[config.mk]
export PLATFORM = ihp-sg13g2
export DESIGN_NAME = hopfield_recall_flat
export DESIGN_NICKNAME = d
export VERILOG_FILES = /design/src/rtl/hopfield_recall_pkg.sv /design/src/rtl/hopfield_recall_if.sv /design/src/rtl/hopfield_recall_neuron_match_count.sv /design/src/rtl/hopfield_recall.sv /design/src/flat_wrapper.sv
export SDC_FILE = /design/constraint.sdc
export NUM_CORES = 1
export LEC_CHECK = 0
export BUFFER_PORTS_ARGS = -buffer_cell sg13g2_buf_2
export CORE_UTILIZATION = 35
export CTS_CLUSTER_DIAMETER = 60
export CTS_CLUSTER_SIZE = 8
export DETAILED_ROUTE_END_ITERATION = 8
export HOLD_SLACK_MARGIN = 0.03
export PLACE_DENSITY = 0.55
export SETUP_SLACK_MARGIN = 0.5
export SKIP_LAST_GASP = 1
export SYNTH_ARGS = -nofsm -noshare
export SYNTH_HDL_FRONTEND = slang
export SYNTH_HIERARCHICAL = 1
export SYNTH_SLANG_ARGS = --single-unit
export TNS_END_PERCENT = 1
[constraint.sdc]
create_clock -name Clock -period 8.3 [get_ports Clock]
set_input_delay 0 -clock Clock [delete_from_list [all_inputs] [get_ports Clock]]
set_output_delay 0 -clock Clock [all_outputs]
set_load 0.02 [all_outputs]
[src/rtl/hopfield_recall_pkg.sv]
// Shared definitions for the Hopfield recall block.
//   N        : neuron count (weight matrix is N x N)
//   IdxW     : width of the neuron index
//   CntW     : width of the per-neuron match count
//   SwCntW   : width of the sweep counter / SweepCount output
//   MatchThr : minimum off-diagonal matches for a neuron to fire (+1)
//   state_e  : recall FSM states
package hopfield_recall_pkg;

   localparam int unsigned N      = 10;
   localparam int unsigned IdxW   = $clog2(N);
   localparam int unsigned CntW   = 4;
   localparam int unsigned SwCntW = 4;

   // N-1 = 9 voting terms, so a threshold of 5 is a strict majority with no tie.
   localparam logic [CntW-1:0] MatchThr = CntW'(5);

   typedef enum logic [2:0] {
      StIdle,
      StLoad,
      StUpdate,
      StCheck,
      StDone
   } state_e;

endpackage

[src/rtl/hopfield_recall_if.sv]
// Request/result bundle for hopfield_recall.
//   Start      : request recall of Pattern (master -> slave)
//   Pattern    : probe pattern, bit 1 = +1, bit 0 = -1
//   Weight     : N x N weight matrix, Weight[i][j] is from neuron j into neuron i
//   Busy       : recall in progress (slave -> master)
//   Done       : single-cycle pulse, Result/Converged/SweepCount valid
//   Result     : recalled state
//   Converged  : final sweep changed no bit
//   SweepCount : number of sweeps executed
interface hopfield_recall_if;
   import hopfield_recall_pkg::*;

   logic              Start;
   logic [0:N-1]      Pattern;
   logic              Weight [0:N-1][0:N-1];
   logic              Busy;
   logic              Done;
   logic [0:N-1]      Result;
   logic              Converged;
   logic [SwCntW-1:0] SweepCount;

   modport master (
      output Start, Pattern, Weight,
      input  Busy, Done, Result, Converged, SweepCount
   );

   modport slave (
      input  Start, Pattern, Weight,
      output Busy, Done, Result, Converged, SweepCount
   );

endinterface

[src/rtl/hopfield_recall_neuron_match_count.sv]
// Combinational match counter for one neuron.
//   row_i   : weight row of the neuron being updated
//   state_i : current network state
//   idx_i   : index of the neuron being updated (its diagonal term is skipped)
//   count_o : number of j != idx_i with XNOR(row_i[j], state_i[j]) = 1
module neuron_match_count
   import hopfield_recall_pkg::*;
(
   input  logic [0:N-1]    row_i,
   input  logic [0:N-1]    state_i,
   input  logic [IdxW-1:0] idx_i,
   output logic [CntW-1:0] count_o
);

   always_comb begin
      count_o = '0;
      for (int j = 0; j < N; j++) begin
         if ((j != int'(idx_i)) && (row_i[j] ~^ state_i[j])) begin
            count_o = count_o + CntW'(1);
         end
      end
   end

endmodule

[src/rtl/hopfield_recall.sv]
// Hopfield network recall engine with sequential (asynchronous) neuron updates.
//   Clock   : system clock, rising edge
//   Reset_n : synchronous active-low reset
//   bus     : slave side of hopfield_recall_if (Start/Pattern/Weight in,
//             Busy/Done/Result/Converged/SweepCount out)
// Parameter MAX_SWEEPS (1..15) bounds the number of full update sweeps.
module hopfield_recall
   import hopfield_recall_pkg::*;
#(
   parameter int unsigned MAX_SWEEPS = 8
) (
   input logic              Clock,
   input logic              Reset_n,
   hopfield_recall_if.slave bus
);

   state_e              state_q, state_d;
   logic [0:N-1]        s_q, s_d;
   logic [0:N-1]        w_q [0:N-1];
   logic [0:N-1]        w_d [0:N-1];
   logic [IdxW-1:0]     idx_q, idx_d;
   logic [SwCntW-1:0]   sweep_q, sweep_d;
   logic                chg_q, chg_d;
   logic [0:N-1]        result_q, result_d;
   logic                conv_q, conv_d;
   logic [SwCntW-1:0]   swc_q, swc_d;

   logic [CntW-1:0]     match_cnt;
   logic                new_bit;

   neuron_match_count u_match (
      .row_i   (w_q[idx_q]),
      .state_i (s_q),
      .idx_i   (idx_q),
      .count_o (match_cnt)
   );

   assign new_bit = (match_cnt >= MatchThr);

   always_comb begin
      state_d  = state_q;
      s_d      = s_q;
      w_d      = w_q;
      idx_d    = idx_q;
      sweep_d  = sweep_q;
      chg_d    = chg_q;
      result_d = result_q;
      conv_d   = conv_q;
      swc_d    = swc_q;

      unique case (state_q)
         StIdle: begin
            if (bus.Start) state_d = StLoad;
         end
         StLoad: begin
            // Snapshot inputs so later changes cannot disturb the running recall.
            s_d = bus.Pattern;
            for (int i = 0; i < N; i++) begin
               for (int j = 0; j < N; j++) begin
                  w_d[i][j] = bus.Weight[i][j];
               end
            end
            idx_d   = '0;
            sweep_d = '0;
            chg_d   = 1'b0;
            state_d = StUpdate;
         end
         StUpdate: begin
            // Written in place: the next neuron sees this sweep's new value.
            s_d[idx_q] = new_bit;
            if (new_bit != s_q[idx_q]) chg_d = 1'b1;
            if (idx_q == IdxW'(N - 1)) begin
               state_d = StCheck;
            end else begin
               idx_d = idx_q + IdxW'(1);
            end
         end
         StCheck: begin
            sweep_d = sweep_q + SwCntW'(1);
            if (!chg_q) begin
               state_d  = StDone;
               conv_d   = 1'b1;
               result_d = s_q;
               swc_d    = sweep_d;
            end else if (sweep_d == SwCntW'(MAX_SWEEPS)) begin
               state_d  = StDone;
               conv_d   = 1'b0;
               result_d = s_q;
               swc_d    = sweep_d;
            end else begin
               chg_d   = 1'b0;
               idx_d   = '0;
               state_d = StUpdate;
            end
         end
         StDone: begin
            state_d = StIdle;
         end
         default: begin
            state_d = StIdle;
         end
      endcase
   end

   always_ff @(posedge Clock) begin
      if (!Reset_n) begin
         state_q  <= StIdle;
         s_q      <= '0;
         for (int i = 0; i < N; i++) begin
            w_q[i] <= '0;
         end
         idx_q    <= '0;
         sweep_q  <= '0;
         chg_q    <= 1'b0;
         result_q <= '0;
         conv_q   <= 1'b0;
         swc_q    <= '0;
      end else begin
         state_q  <= state_d;
         s_q      <= s_d;
         w_q      <= w_d;
         idx_q    <= idx_d;
         sweep_q  <= sweep_d;
         chg_q    <= chg_d;
         result_q <= result_d;
         conv_q   <= conv_d;
         swc_q    <= swc_d;
      end
   end

   assign bus.Busy       = (state_q == StLoad) || (state_q == StUpdate) || (state_q == StCheck);
   assign bus.Done       = (state_q == StDone);
   assign bus.Result     = result_q;
   assign bus.Converged  = conv_q;
   assign bus.SweepCount = swc_q;

endmodule

[src/flat_wrapper.sv]
// flat-port wrapper written by rule: the top's interface ports become plain ports
module hopfield_recall_flat import hopfield_recall_pkg::*;
#(
   parameter int unsigned MAX_SWEEPS = 8
)
  (Clock, Reset_n, bus_Start, bus_Pattern, bus_Weight, bus_Busy, bus_Done, bus_Result, bus_Converged, bus_SweepCount);
  hopfield_recall_if bus_i ();
  input logic Clock;
  input logic Reset_n;
  input wire logic [$bits(bus_i.Start)-1:0] bus_Start;
  input wire logic [$bits(bus_i.Pattern)-1:0] bus_Pattern;
  input wire logic [$bits(bus_i.Weight)-1:0] bus_Weight;
  output wire logic [$bits(bus_i.Busy)-1:0] bus_Busy;
  output wire logic [$bits(bus_i.Done)-1:0] bus_Done;
  output wire logic [$bits(bus_i.Result)-1:0] bus_Result;
  output wire logic [$bits(bus_i.Converged)-1:0] bus_Converged;
  output wire logic [$bits(bus_i.SweepCount)-1:0] bus_SweepCount;
  assign bus_i.Start = bus_Start;
  assign bus_i.Pattern = bus_Pattern;
  assign bus_i.Weight = {>>{bus_Weight}};
  assign bus_Busy = bus_i.Busy;
  assign bus_Done = bus_i.Done;
  assign bus_Result = bus_i.Result;
  assign bus_Converged = bus_i.Converged;
  assign bus_SweepCount = bus_i.SweepCount;
  hopfield_recall #(.MAX_SWEEPS(MAX_SWEEPS)) u_core (.Clock(Clock), .Reset_n(Reset_n), .bus(bus_i));
endmodule
[ihp-sg13g2_excerpts/config.mk]
# Some lines of ihp-sg13g2/config.mk
# The design's config.mk overrides what is set with ?=.
export DONT_USE_CELLS += \
sg13g2_lgcp_1 \
sg13g2_sighold \
sg13g2_slgcp_1 \
sg13g2_dfrbp_2
export CORE_MARGIN ?= 17.5
export PLACE_DENSITY ?= 0.65
export MIN_ROUTING_LAYER    ?= Metal2
export MAX_ROUTING_LAYER    ?= Metal5
[ihp-sg13g2_excerpts/tech.lef]
# Some lines of ihp-sg13g2/lef/sg13g2_tech.lef
LAYER Metal1
  TYPE ROUTING ;
  DIRECTION HORIZONTAL ;
  PITCH 0.42 ;
  WIDTH 0.16 ;
END Metal1
LAYER Metal2
  TYPE ROUTING ;
  DIRECTION VERTICAL ;
  PITCH 0.48 ;
  WIDTH 0.20 ;
END Metal2
LAYER Metal3
  TYPE ROUTING ;
  DIRECTION HORIZONTAL ;
  PITCH 0.42 ;
  WIDTH 0.20 ;
END Metal3
LAYER Metal4
  TYPE ROUTING ;
  DIRECTION VERTICAL ;
  PITCH 0.48 ;
  WIDTH 0.20 ;
END Metal4
LAYER Metal5
  TYPE ROUTING ;
  DIRECTION HORIZONTAL ;
  PITCH 0.42 ;
  WIDTH 0.20 ;
END Metal5
# Some lines of ihp-sg13g2/lef/sg13g2_stdcell.lef
SITE CoreSite
  CLASS CORE ;
  SIZE 0.48 BY 3.78 ;
END CoreSite
[ihp-sg13g2_excerpts/setRC.tcl]
# Some lines of ihp-sg13g2/setRC.tcl
# kohm/um and pF/um, for estimates until the routed wires are extracted.
set_layer_rc -layer Metal2 -resistance 2.53519E-03 -capacitance 1.69121E-04
set_layer_rc -layer Metal3 -resistance 1.54329E-03 -capacitance 1.82832E-04
set_layer_rc -layer Metal4 -resistance 6.31424E-04 -capacitance 1.66454E-04
set_layer_rc -layer Metal5 -resistance 6.84051E-04 -capacitance 8.57431E-05
set_wire_rc -signal -resistance 2.07259E-03 -capacitance 1.73072E-04
set_wire_rc -clock -resistance 2.48603E-03 -capacitance 1.44812E-04
[ihp-sg13g2_excerpts/cells.lib]
/* An excerpt, not the whole library; the values are those that the flow read. Cells: for some kinds
   of gate, the type with the most total area after synthesis of the first run. Some cells of the
   worst setup path after synthesis of the first run are included. Some of that path's arcs have
   their delay table, with only the index points near the path's slews and loads. Where several
   tables fit an arc's edges, the slowest sets its delay; tables that set no delay on this path are
   left out. Further tables are examples, with their first few index points only. Other cells,
   attributes and tables are omitted. */
/* ihp-sg13g2/lib/sg13g2_stdcell_typ_1p20V_25C.lib */
library (sg13g2_stdcell_typ_1p20V_25C) {
  delay_model : table_lookup;
  capacitive_load_unit (1,pf);
  leakage_power_unit : "1pW";
  time_unit : "1ns";
  voltage_unit : "1V";
  input_threshold_pct_fall : 50;
  input_threshold_pct_rise : 50;
  nom_temperature : 25;
  nom_voltage : 1.2;
  output_threshold_pct_fall : 50;
  output_threshold_pct_rise : 50;
  slew_lower_threshold_pct_fall : 20;
  slew_lower_threshold_pct_rise : 20;
  slew_upper_threshold_pct_fall : 80;
  slew_upper_threshold_pct_rise : 80;
  operating_conditions (sg13g2_stdcell_typ_1p20V_25C) {
    process : 1;
    temperature : 25;
    voltage : 1.2;
  }
  power_lut_template (POWER_7x7ds1) {
    variable_1 : input_transition_time;
    variable_2 : total_output_net_capacitance;
  }
  lu_table_template (TIMING_DELAY_7x7ds1) {
    variable_1 : input_net_transition;
    variable_2 : total_output_net_capacitance;
  }
  power_lut_template (passive_POWER_7x1ds1) {
    variable_1 : input_transition_time;
  }
  cell (sg13g2_a21oi_1) {
    area : 9.072;
    cell_leakage_power : 114.477;
    pin (Y) {
      direction : "output";
      function : "!((A1*A2)+B1)";
      max_capacitance : 0.3;
      timing () {
        related_pin : "B1";
        timing_sense : negative_unate;
        timing_type : combinational;
        when : "(A1 * !A2)";
        cell_rise (TIMING_DELAY_7x7ds1) {
          index_1 ("0.0186, 0.0966");
          index_2 ("0.001, 0.0234");
          values ( \
            "0.0442518, 0.177882", \
            "0.0714742, 0.213119" \
          );
        }
      }
    }
    pin (A1) {
      direction : "input";
      capacitance : 0.00301392;
    }
    pin (A2) {
      direction : "input";
      capacitance : 0.00304949;
    }
    pin (B1) {
      direction : "input";
      capacitance : 0.00287829;
    }
  }
  cell (sg13g2_and2_1) {
    area : 9.072;
    pin (X) {
      direction : "output";
      function : "(A*B)";
      max_capacitance : 0.3;
      timing () {
        related_pin : "B";
        timing_sense : positive_unate;
        timing_type : combinational;
        cell_rise (TIMING_DELAY_7x7ds1) {
          index_1 ("0.0186, 0.0966");
          index_2 ("0.001, 0.0234");
          values ( \
            "0.0708644, 0.139707", \
            "0.101782, 0.171414" \
          );
        }
      }
    }
    pin (A) {
      direction : "input";
      capacitance : 0.00254256;
    }
    pin (B) {
      direction : "input";
      capacitance : 0.00253612;
    }
  }
  cell (sg13g2_buf_1) {
    area : 7.2576;
    pin (X) {
      direction : "output";
      function : "A";
      max_capacitance : 0.3;
      timing () {
        related_pin : "A";
        timing_sense : positive_unate;
        timing_type : combinational;
        cell_rise (TIMING_DELAY_7x7ds1) {
          index_1 ("0.0186, 0.0966, 0.174");
          index_2 ("0.0234, 0.039, 0.0648");
          values ( \
            "0.115315, 0.158891, 0.230819", \
            "0.149228, 0.192875, 0.26469", \
            "0.170779, 0.214343, 0.286279" \
          );
        }
      }
    }
    pin (A) {
      direction : "input";
      capacitance : 0.00226339;
    }
  }
  cell (sg13g2_dfrbpq_1) {
    area : 48.9888;
    cell_leakage_power : 510.516;
    pin (Q) {
      direction : "output";
      function : "IQ";
      max_capacitance : 0.3;
    }
    pin (CLK) {
      direction : "input";
      capacitance : 0.00276968;
      internal_power () {
        rise_power (passive_POWER_7x1ds1) {
          index_1 ("0.0186, 0.0966");
          values ( \
            "0.0110468, 0.0106605" \
          );
        }
      }
    }
    pin (D) {
      direction : "input";
      capacitance : 0.00141962;
    }
    pin (RESET_B) {
      direction : "input";
      capacitance : 0.00508666;
    }
    ff (IQ,IQN) {
      clear : "RESET_B'";
      clocked_on : "CLK";
      next_state : "D";
    }
  }
  cell (sg13g2_mux2_1) {
    area : 18.144;
    cell_leakage_power : 246.339;
    pin (X) {
      direction : "output";
      function : "(!S*A0)+(S*A1)";
      max_capacitance : 0.3;
      timing () {
        related_pin : "S";
        timing_sense : negative_unate;
        timing_type : combinational;
        when : "(A0 * !A1)";
        cell_fall (TIMING_DELAY_7x7ds1) {
          index_1 ("0.0966, 0.174, 0.3294");
          index_2 ("0.001, 0.0234, 0.039");
          values ( \
            "0.171992, 0.237997, 0.274246", \
            "0.193266, 0.259153, 0.295551", \
            "0.223782, 0.289763, 0.326061" \
          );
        }
      }
    }
    pin (A0) {
      direction : "input";
      capacitance : 0.00278055;
    }
    pin (A1) {
      direction : "input";
      capacitance : 0.00288461;
    }
    pin (S) {
      direction : "input";
      capacitance : 0.00505031;
    }
  }
  cell (sg13g2_nand2_1) {
    area : 7.2576;
    cell_leakage_power : 81.2456;
    pin (Y) {
      direction : "output";
      function : "!(A*B)";
      max_capacitance : 0.3;
      internal_power () {
        related_pin : "B";
        rise_power (POWER_7x7ds1) {
          index_1 ("0.0186, 0.0966");
          index_2 ("0.001, 0.0234, 0.039");
          values ( \
            "0.00191815, 0.00206323, 0.00203896", \
            "0.00176814, 0.00192937, 0.00193448" \
          );
        }
      }
    }
    pin (A) {
      direction : "input";
      capacitance : 0.00288593;
    }
    pin (B) {
      direction : "input";
      capacitance : 0.00297812;
    }
  }
  cell (sg13g2_nor4_2) {
    area : 21.7728;
    pin (Y) {
      direction : "output";
      function : "!(A+B+C+D)";
      max_capacitance : 0.6;
      timing () {
        related_pin : "C";
        timing_sense : negative_unate;
        timing_type : combinational;
        cell_rise (TIMING_DELAY_7x7ds1) {
          index_1 ("0.0186, 0.0966");
          index_2 ("0.001, 0.0468");
          values ( \
            "0.0914896, 0.366506", \
            "0.115165, 0.392629" \
          );
        }
      }
    }
    pin (A) {
      direction : "input";
      capacitance : 0.00575888;
    }
    pin (B) {
      direction : "input";
      capacitance : 0.00571716;
    }
    pin (C) {
      direction : "input";
      capacitance : 0.00567206;
    }
    pin (D) {
      direction : "input";
      capacitance : 0.00553397;
    }
  }
  cell (sg13g2_o21ai_1) {
    area : 9.072;
    pin (Y) {
      direction : "output";
      function : "!((A1+A2)*B1)";
      max_capacitance : 0.3;
      timing () {
        related_pin : "B1";
        timing_sense : negative_unate;
        timing_type : combinational;
        when : "(!A1 * A2)";
        cell_fall (TIMING_DELAY_7x7ds1) {
          index_1 ("0.0186, 0.0966");
          index_2 ("0.001, 0.0234");
          values ( \
            "0.0305325, 0.125421", \
            "0.0513187, 0.164905" \
          );
        }
      }
    }
    pin (A1) {
      direction : "input";
      capacitance : 0.00337155;
    }
    pin (A2) {
      direction : "input";
      capacitance : 0.0033406;
    }
    pin (B1) {
      direction : "input";
      capacitance : 0.00320963;
    }
  }
  cell (sg13g2_xor2_1) {
    area : 14.5152;
    pin (X) {
      direction : "output";
      function : "(A^B)";
      max_capacitance : 0.3;
      timing () {
        related_pin : "B";
        timing_sense : positive_unate;
        timing_type : combinational;
        when : "!A";
        cell_rise (TIMING_DELAY_7x7ds1) {
          index_1 ("0.0966, 0.174, 0.3294");
          index_2 ("0.001, 0.0234, 0.039");
          values ( \
            "0.106176, 0.236836, 0.326459", \
            "0.127468, 0.258204, 0.347816", \
            "0.158904, 0.289961, 0.379787" \
          );
        }
      }
    }
    pin (A) {
      direction : "input";
      capacitance : 0.00574527;
    }
    pin (B) {
      direction : "input";
      capacitance : 0.00513561;
    }
  }
}
# Use of the excerpt's cells after synthesis of the first run
# synth_cells_by_type
cell	count	area_um2
dfrbpq_1	137	6711.5
nand2_1	223	1618.4
a21oi_1	132	1197.5
mux2_1	35	635.0
o21ai_1	28	254.0
buf_1	23	166.9
and2_1	18	163.3
xor2_1	9	130.6
nor4_2	1	21.8
other types (30)	271	3246.8
total	877	14145.9

# Slew, load and delay along the worst setup path after synthesis of the first run
# No wires, ideal clock.
# synth_launch
path_kind	register to register
launch_clock_arrival_ns	0.0000
# synth_arcs
cell	arc	edge_in_out	input_transition_ns	load_cap_pF	arc_delay_ns
dfrbpq_1	CLK -> Q	rise -> rise	0.0000	0.0321	0.2366
buf_8	A -> X	rise -> rise	0.1380	0.0280	0.1177
buf_8	A -> X	rise -> rise	0.0328	0.0667	0.0886
buf_4	A -> X	rise -> rise	0.0467	0.0711	0.1434
mux4_1	S0 -> X	rise -> fall	0.0861	0.0030	0.2363
a21oi_1	A2 -> Y	fall -> rise	0.0386	0.0035	0.0772
o21ai_1	A2 -> Y	rise -> fall	0.0598	0.0113	0.0977
xor2_1	A -> X	fall -> fall	0.0967	0.0054	0.1288
a21oi_1	B1 -> Y	fall -> rise	0.0664	0.0138	0.1404
xnor2_1	B -> Y	rise -> rise	0.1442	0.0051	0.1261
xnor2_1	B -> Y	rise -> rise	0.0917	0.0158	0.1666
mux2_1	S -> X	rise -> fall	0.1642	0.0169	0.2374
and3_1	A -> X	fall -> fall	0.0746	0.0059	0.0979
mux2_2	A1 -> X	fall -> fall	0.0335	0.0056	0.1324
nor4_2	C -> Y	fall -> rise	0.0408	0.0082	0.1416
xor2_1	B -> X	rise -> rise	0.1338	0.0033	0.1298
o21ai_1	B1 -> Y	rise -> fall	0.0696	0.0029	0.0532
nand2b_1	B -> Y	fall -> rise	0.0424	0.0080	0.0557
buf_1	A -> X	rise -> rise	0.0506	0.0299	0.1474
mux2_1	A0 -> X	rise -> rise	0.1300	0.0026	0.1280
and2_1	B -> X	rise -> rise	0.0308	0.0014	0.0770
# synth_capture
arrival_time_ns	2.7598
required_ns	8.1830
path_slack_ns	5.4232

==> impl_metrics.prom, run 1 <==
# TYPE chip_impl_metric gauge
chip_impl_info{name="rsz0062_at_grt",value="no"} 1
chip_impl_metric{name="drt_drc_violations_left",unit=""} 0
chip_impl_metric{name="multiInputGateArea",unit="sq um"} 6628
chip_impl_metric{name="grt.total_usage",unit="%"} 8.100
chip_impl_metric{name="clkSlewWorstSetupHoldPaths",unit="ns"} 0.03
chip_impl_metric{name="horizontal_die_dimension",unit="um"} 236.0
chip_impl_info{name="cp_cell_sequence",value="buf_1, buf_1, mux4_1, a21oi_1, o21ai_1, xnor2_1, nor2b_2, nor2_2, nand4_1, and4_1, nand4_1, mux2_2, nor4_2, xor2_1, o21ai_1, nand2b_1, buf_1, mux2_1, and2_1, dlygate4sd3_1"} 1
chip_impl_metric{name="timing.slew.headroom",unit="%"} 74.25
chip_impl_metric{name="area_delta_synth_final",unit="%"} 38.07
chip_impl_info{name="cts_root_buffer",value="sg13g2_buf_8"} 1
chip_impl_metric{name="route.detailed.vias_per_inst",unit=""} 5.522
chip_impl_metric{name="data_arrival_critical_path",unit="ns"} 4.36
chip_impl_metric{name="antenna_cells_inserted",unit=""} 0
chip_impl_info{name="synthTopCellsByArea",value="sg13g2_dfrbpq_1, sg13g2_nand2_1, sg13g2_a21oi_1"} 1
chip_impl_info{name="hold_path.class",value="in2reg"} 1
chip_impl_metric{name="synth_cell_types",unit=""} 39
chip_impl_metric{name="finalNonFillerCells",unit=""} 1326
chip_impl_metric{name="nFillCells",unit=""} 2311
chip_impl_info{name="most_frequently_used_cell_type_in_the_post_synthesis_netlist",value="sg13g2_nand2_1"} 1
chip_impl_metric{name="worstSetupPathDepth",unit=""} 20
chip_impl_metric{name="core_area",unit="sq um"} 39440
chip_impl_metric{name="wl_per_cell",unit="um"} 25.58
chip_impl_metric{name="first_global_vias",unit=""} 7525
chip_impl_metric{name="antenna_found_initial",unit=""} 0
chip_impl_info{name="violations",value="fanout limit"} 1
chip_impl_metric{name="seq_area_frac_synth",unit="%"} 47.44
chip_impl_metric{name="timing.clock.skew",unit="ns"} 0.01361
chip_impl_metric{name="totalNegativeSetupSlack",unit="ns"} 0
chip_impl_metric{name="cts.path.max_buffers",unit=""} 3
chip_impl_metric{name="vdd_ir_max",unit="mV"} 1.641
chip_impl_metric{name="cts-buffers-inserted",unit=""} 49
chip_impl_metric{name="cap_violations",unit=""} 0
chip_impl_info{name="critical_path.most_common_cell",value="sg13g2_buf_1"} 1
chip_impl_metric{name="post_synth.cell_area_avg",unit="sq um"} 16.13
chip_impl_metric{name="dp_hpwl",unit="mm"} 25.55
chip_impl_metric{name="number_of_core_rows",unit=""} 52
chip_impl_metric{name="postSynthCellCount",unit=""} 877
chip_impl_metric{name="drtPass1Iterations",unit=""} 4
chip_impl_metric{name="global_route.usage.metal2",unit="%"} 20.34
chip_impl_metric{name="synth-seq-cells",unit=""} 137
chip_impl_metric{name="synth_largest_type_area_fraction",unit="%"} 47.44
chip_impl_info{name="rr_startpoint",value="u_core/idx_q[0]"} 1
chip_impl_metric{name="final_hold_viol_count",unit=""} 0
chip_impl_metric{name="postRouteAntennaNets",unit=""} 0
chip_impl_metric{name="grt_first_pass_wirelength",unit="mm"} 51.60
chip_impl_metric{name="worst_path_largest_cell_delay",unit="ns"} 0.40
chip_impl_metric{name="final_nets",unit=""} 1432
chip_impl_metric{name="cts-htree-levels",unit=""} 5
chip_impl_metric{name="worst_skew_pair_later_pin_latency",unit="ns"} 0.37
chip_impl_metric{name="timing.reg2reg.worst_path_depth",unit=""} 20
chip_impl_metric{name="finalSetupViolations",unit=""} 0
chip_impl_info{name="outcome",value="finished, violations left"} 1
chip_impl_metric{name="die_y",unit="um"} 236.0
chip_impl_metric{name="metal4_layer_usage_reported_by_global_route",unit="%"} 0.1015
chip_impl_metric{name="gr-total-overflow",unit=""} 0
chip_impl_info{name="r2r_end",value="u_core/s_q[2]"} 1
chip_impl_metric{name="grtUsagemetal3",unit="%"} 12.70
chip_impl_metric{name="placed_area",unit="sq um"} 16130
chip_impl_metric{name="fin_crit",unit="ns"} 4.118
chip_impl_info{name="netlist.top_cell.by_area",value="sg13g2_dfrbpq_1"} 1
chip_impl_metric{name="buffer_ports.inserted",unit=""} 129
chip_impl_metric{name="leakage",unit="nW"} 1363
chip_impl_metric{name="max_fanout_violation_count",unit=""} 1
chip_impl_metric{name="min_period_over_period",unit="%"} 49.61
chip_impl_metric{name="initial_cell_density_of_the_core",unit="%"} 35.87
chip_impl_info{name="worstSetupStartpoint",value="u_core/idx_q[0]"} 1
chip_impl_metric{name="cts-resized-gates",unit=""} 0
chip_impl_info{name="critical-path-slowest-cell",value="sg13g2_buf_1"} 1
chip_impl_metric{name="worst-path-max-fanout",unit=""} 8
chip_impl_info{name="tritoncts",value="done"} 1
chip_impl_info{name="crit_path_end_kind",value="flop"} 1
chip_impl_metric{name="maxClockFrequency",unit="GHz"} 0.2428
chip_impl_metric{name="gpl.final_weighted_congestion",unit=""} 0.5286
chip_impl_metric{name="dr.first_iter.drc_count",unit=""} 462
chip_impl_metric{name="syn_area",unit="sq um"} 14150
chip_impl_metric{name="worst_pin_slew",unit="ns"} 0.6456
chip_impl_info{name="worst_setup_path_start_kind",value="flop"} 1
chip_impl_metric{name="stdcell_area",unit="sq um"} 19530
chip_impl_metric{name="seqCellArea",unit="sq um"} 6711
chip_impl_metric{name="layout-drive-gt1-share",unit="%"} 16.06
chip_impl_info{name="synth_ff_type",value="sg13g2_dfrbpq_1"} 1
chip_impl_metric{name="dp_cells",unit=""} 1155
chip_impl_metric{name="dr_total_vias",unit=""} 7322
chip_impl_info{name="global_route.peak_usage_layer",value="Metal2"} 1
chip_impl_info{name="critical_path.endpoint",value="u_core/s_q[2]"} 1
chip_impl_metric{name="worstPathBufferInverterCount",unit=""} 4
chip_impl_metric{name="ff2ff_setup_slack",unit="ns"} 4.18
chip_impl_metric{name="crit_required",unit="ns"} 8.54
chip_impl_info{name="path_class",value="reg2reg"} 1
chip_impl_info{name="cp_top_family",value="simple AND/OR/NAND/NOR gates"} 1
chip_impl_metric{name="fp.dieArea",unit="sq um"} 55720
chip_impl_metric{name="drt-total-wl",unit="mm"} 33.92
chip_impl_metric{name="top_level_ports",unit=""} 130
chip_impl_metric{name="pwr_density_cell",unit="nW/um^2"} 102.6
chip_impl_metric{name="synth-warning-count",unit=""} 5
chip_impl_metric{name="tap_cells",unit=""} 0
chip_impl_metric{name="cts-hold-fix-buffers",unit=""} 113
chip_impl_metric{name="grt_max_degree",unit=""} 17
chip_impl_metric{name="final_max_slew_viol_count",unit=""} 0
chip_impl_metric{name="cts_setup_buffers",unit=""} 0
chip_impl_metric{name="clock_sinks",unit=""} 137
chip_impl_info{name="synth.cells.most_frequent",value="sg13g2_nand2_1, sg13g2_dfrbpq_1, sg13g2_a21oi_1"} 1
## report_power, final
group | total, W | switching (W) | internal (W)
Sequential | 0.000946 | 0.0000146 | 0.000932
Combinational | 0.000233 | 0.000116 | 0.000117
Clock | 0.000823 | 0.000248 | 0.000574
## kinds of logic after synthesis
kind of cell              after synthesis  share of synthesized area (%)
AOI/OAI and AO/OA                     211                          14.72
xor gates and xnor gates               24                          2.463
buffers and inverters                  75                          5.656
DFF                                   137                          47.44
muxes                                  48                          7.863
other                                   1                        0.05131
and+or+nand+nor                       381                          21.80
## layer usage
layer | part of all wire [%] | routed length (um) | vias to the layer above
Metal2 | 54 | 18480 | 3327
Metal1 | - | - | 3877
Metal4 | 2.2 | 733 | 0
Metal5 | 0 | 0 | -
Metal3 | 43 | 14710 | 118
## state kept, by name (all words and copies together) (netlist names)
register and count:
u_core/bus.Result 10, u_core/bus.Converged 1, u_core/chg_q 1, u_core/idx_q 4
u_core/w_q 100, u_core/bus.SweepCount 4, u_core/s_q 10, u_core/sweep_q 4
u_core/state_q 3
## worst register-to-register path: cells and delay by family, from the launching register on
kind / cells / stage delay (ns)
simple gates: 8 / 1.25
flops: 1 / 0.26
xor+xnor: 2 / 0.28
buf+inv: 4 / 1.21
mux: 3 / 0.73
compound gates: 3 / 0.29
## how the worst min path moves through the flow
| stage | depth (start not counted) | slack, ns | from | end |
|---|---|---|---|---|
| after global placement | 3 | 0.17 | bus_Weight[95] | u_core/w_q[95] |
| after CTS | 4 | 0.15 | bus_Weight[95] | u_core/w_q[95] |
| final | 4 | 0.17 | bus_Weight[95] | u_core/w_q[95] |
| after detailed placement | 3 | 0.17 | bus_Weight[69] | u_core/w_q[69] |
| after floorplan | 2 | 0.10 | bus_Weight[21] | u_core/w_q[21] |
| after global routing | 4 | 0.13 | bus_Weight[63] | u_core/w_q[63] |
## cell usage in the layout, fill, tap and decap left out, types with 14 or more instances in the layout
master,instances
sg13g2_a21oi_1,132
sg13g2_and2_1,18
sg13g2_a22oi_1,25
sg13g2_buf_1,82
sg13g2_mux2_1,35
sg13g2_buf_16,16
sg13g2_tiehi,137
sg13g2_inv_1,14
sg13g2_buf_2,129
sg13g2_o21ai_1,28
sg13g2_buf_8,33
sg13g2_dlygate4sd3_1,113
sg13g2_xnor2_1,15
sg13g2_nor2_1,44
sg13g2_nor3_1,19
sg13g2_nand2_1,223
sg13g2_dfrbpq_1,137
## area by class of cell
cell class | count | area share (%)
clock buffers | 49 | 7.701
inverters | 6 | 0.1765
repair buffers | 324 | 18.49
tie cells | 137 | 5.091
multi-input cells | 664 | 33.93
flip-flops and latches | 137 | 34.36
clock inverters | 9 | 0.2508
## through the flow
stage / hold WS, ns / util, % / setup WS (ns) / power, W
after CTS: 0.1455 / 49.53 / 4.228 / 0.002011
after detailed placement: 0.1745 / 40.91 / 4.532 / 0.001151
after global routing: 0.1269 / 49.53 / 3.927 / 0.002072
after global placement: 0.1736 / 40.91 / 4.562 / 0.001151
final: 0.1739 / 49.53 / 4.182 / 0.002003
after floorplan: 0.1034 / - / 5.423 / 0.001097
(Power assumes the default switching activity.)
==> run 2: changes to the inputs <==
--- a/config.mk
+++ b/config.mk
@@ -11,7 +11,7 @@
 export CTS_CLUSTER_SIZE = 8
 export DETAILED_ROUTE_END_ITERATION = 8
 export HOLD_SLACK_MARGIN = 0.03
-export PLACE_DENSITY = 0.55
+export PLACE_DENSITY = 0.57
 export SETUP_SLACK_MARGIN = 0.5
 export SKIP_LAST_GASP = 1
 export SYNTH_ARGS = -nofsm -noshare
==> constraint.sdc (replaced) <==
create_clock -name Clock -period 3.73 [get_ports Clock]
set_input_delay 0 -clock Clock [delete_from_list [all_inputs] [get_ports Clock]]
set_output_delay 0 -clock Clock [all_outputs]
set_load 0.02 [all_outputs]
==> impl_metrics.prom, run 2 (synthesis gave the netlist of run 1 again) <==
# TYPE chip_impl_metric gauge
chip_impl_metric{name="worstPathBufferInverterCount",unit=""} 5
chip_impl_metric{name="timing.slew.headroom",unit="%"} 88.27
chip_impl_metric{name="number_of_core_rows",unit=""} 52
chip_impl_metric{name="nFillCells",unit=""} 2273
chip_impl_metric{name="fin_crit",unit="ns"} 3.024
chip_impl_metric{name="vdd_ir_max",unit="mV"} 4.946
chip_impl_metric{name="data_arrival_critical_path",unit="ns"} 3.28
chip_impl_metric{name="dr.first_iter.drc_count",unit=""} 377
chip_impl_metric{name="cts-htree-levels",unit=""} 5
chip_impl_metric{name="layout-drive-gt1-share",unit="%"} 17.44
chip_impl_info{name="hold_path.class",value="in2reg"} 1
chip_impl_metric{name="max_fanout_violation_count",unit=""} 1
chip_impl_metric{name="fp.dieArea",unit="sq um"} 55720
chip_impl_metric{name="initial_cell_density_of_the_core",unit="%"} 35.87
chip_impl_metric{name="placed_area",unit="sq um"} 16210
chip_impl_metric{name="post-place-ws",unit="ns"} 0.3239
chip_impl_metric{name="pwr_density_cell",unit="nW/um^2"} 226.3
chip_impl_info{name="cp_top_family",value="simple AND/OR/NAND/NOR gates"} 1
chip_impl_info{name="top_register",value="u_core/w_q"} 1
chip_impl_metric{name="crit_required",unit="ns"} 3.98
chip_impl_metric{name="gr-total-overflow",unit=""} 0
chip_impl_metric{name="antenna_cells_inserted",unit=""} 0
chip_impl_metric{name="wl_per_cell",unit="um"} 25.14
chip_impl_info{name="worst_setup_path_start_kind",value="flop"} 1
chip_impl_info{name="cts_root_buffer",value="sg13g2_buf_8"} 1
chip_impl_metric{name="final_hold_viol_count",unit=""} 0
chip_impl_metric{name="antenna_found_initial",unit=""} 0
chip_impl_metric{name="min_period_over_period",unit="%"} 81.08
chip_impl_metric{name="leakage",unit="nW"} 1361
chip_impl_metric{name="finalCoreUtilization",unit="%"} 50.09
chip_impl_info{name="crit_path_end_kind",value="flop"} 1
chip_impl_metric{name="drtPass1Iterations",unit=""} 5
chip_impl_metric{name="finalSetupViolations",unit=""} 0
chip_impl_metric{name="horizontal_die_dimension",unit="um"} 236.0
chip_impl_info{name="layout_commonest_cell",value="sg13g2_nand2_1"} 1
chip_impl_metric{name="grt.total_usage",unit="%"} 8.133
chip_impl_metric{name="timing.clock.skew",unit="ns"} 0.01635
chip_impl_metric{name="clkSlewWorstSetupHoldPaths",unit="ns"} 0.03
chip_impl_metric{name="postRouteAntennaNets",unit=""} 0
chip_impl_metric{name="first_global_vias",unit=""} 7725
chip_impl_metric{name="clock_sinks",unit=""} 137
chip_impl_info{name="critical-path-slowest-cell",value="sg13g2_mux2_1"} 1
chip_impl_metric{name="worst_skew_pair_later_pin_latency",unit="ns"} 0.38
chip_impl_metric{name="tap_cells",unit=""} 0
chip_impl_metric{name="grt_first_pass_wirelength",unit="mm"} 52.34
chip_impl_metric{name="worst_path_largest_cell_delay",unit="ns"} 0.22
chip_impl_metric{name="maxClockFrequency",unit="GHz"} 0.3307
chip_impl_info{name="outcome",value="finished, violations left"} 1
chip_impl_metric{name="totalNegativeSetupSlack",unit="ns"} 0
chip_impl_metric{name="final_max_slew_viol_count",unit=""} 0
chip_impl_metric{name="area_delta_synth_final",unit="%"} 39.64
chip_impl_info{name="tritoncts",value="done"} 1
chip_impl_info{name="layout_common_cells",value="sg13g2_nand2_1, sg13g2_tiehi, sg13g2_buf_2, sg13g2_dfrbpq_1, sg13g2_a21oi_1"} 1
chip_impl_metric{name="dp_hpwl",unit="mm"} 25.36
chip_impl_info{name="cp_cell_sequence",value="buf_2, nor2_1, and2_2, buf_2, buf_1, a22oi_1, o21ai_1, xnor2_1, nor2b_2, xnor2_1, xnor2_1, buf_2, mux2_1, or3_1, a21oi_1, nor4_2, xor2_1, o21ai_1, nand2b_1, buf_4, mux2_1, and2_1"} 1
chip_impl_metric{name="buffer_ports.inserted",unit=""} 129
chip_impl_metric{name="cts.path.max_buffers",unit=""} 3
chip_impl_metric{name="drt_drc_violations_left",unit=""} 0
chip_impl_metric{name="gpl.final_weighted_congestion",unit=""} 0.5258
chip_impl_metric{name="worst_pin_slew",unit="ns"} 0.2941
chip_impl_metric{name="core_area",unit="sq um"} 39440
chip_impl_metric{name="drt-total-wl",unit="mm"} 33.74
chip_impl_metric{name="route.detailed.vias_per_inst",unit=""} 5.478
chip_impl_metric{name="worst-path-max-fanout",unit=""} 8
chip_impl_metric{name="largest_reg_flops",unit=""} 100
chip_impl_metric{name="final_nets",unit=""} 1448
chip_impl_metric{name="timing.final.ws_setup",unit="ns"} 0.7057
chip_impl_metric{name="stdcell_area",unit="sq um"} 19760
chip_impl_metric{name="grt_max_degree",unit=""} 17
chip_impl_metric{name="cap_violations",unit=""} 0
chip_impl_metric{name="dr_total_vias",unit=""} 7352
chip_impl_metric{name="cts-buffers-inserted",unit=""} 49
chip_impl_info{name="path_class",value="reg2reg"} 1
chip_impl_info{name="violations",value="fanout limit"} 1
chip_impl_metric{name="top_level_ports",unit=""} 130
chip_impl_metric{name="die_y",unit="um"} 236.0
chip_impl_info{name="rsz0062_at_grt",value="no"} 1
==> run 2: tightest hold or removal path, stage by stage <==
cell                  delay [ns]
sg13g2_dlygate4sd3_1        0.36
sg13g2_buf_2                0.07
sg13g2_nand2_1              0.03
sg13g2_a21oi_1              0.05
==> run 2: layout make-up <==
type / instances / area [sq um] / area share [%]
clock inverter: 9 / 48.99 / 0.2480
inverter: 6 / 36.29 / 0.1837
multi-input combinational: 664 / 6657 / 33.70
tie: 137 / 994.3 / 5.033
timing repair buffer: 340 / 3799 / 19.23
sequential: 137 / 6715 / 33.99
clock buffer: 49 / 1504 / 7.614
==> run 2: where the power goes <==
part / internal (W) / switching, W / total, W
clock network: 0.00128 / 0.000545 / 0.00182
registers: 0.00207 / 0.0000322 / 0.00211
logic: 0.000277 / 0.000263 / 0.000540
total: 0.00363 / 0.000841 / 0.00447
==> run 2: path summary, 6_finish.rpt <==
kind / from / end / slack [ns] / cells past startpoint
worst max-delay path: u_core/idx_q[2] / u_core/s_q[2] / 0.71 / 22
worst min-delay path: bus_Weight[74] / u_core/w_q[74] / 0.17 / 4
worst max register to register: u_core/idx_q[2] / u_core/s_q[2] / 0.71 / 22
worst min register to register: u_core/w_q[4] / u_core/w_q[4] / 0.30 / 2
==> run 2: what timing repair did <==
action | CTS | global route
gates resized for setup | 3 | 17
setup buffers | 3 | 4
hold endpoints to repair | 119 | 0
pin swaps | 4 | 4
hold buffers | 114 | 0
endpoints found under the setup margin | 9 | 11
==> run 2: through the flow <==
step	power [W]	hold slack, ns	instances
floorplan	0.002440	0.1034	1013
global placement	0.002559	0.1704	1163
detailed placement	0.002565	0.1749	1163
CTS	0.004473	0.1441	1338
global route	0.004631	0.1325	1342
finish	0.004470	0.1729	1342
==> run 2: routing by layer <==
metal | routed length, um | global-route usage (%)
Metal5 | 0 | 0
Metal3 | 14550 | 12.74
Metal2 | 18480 | 20.46
Metal4 | 720 | 0.08584
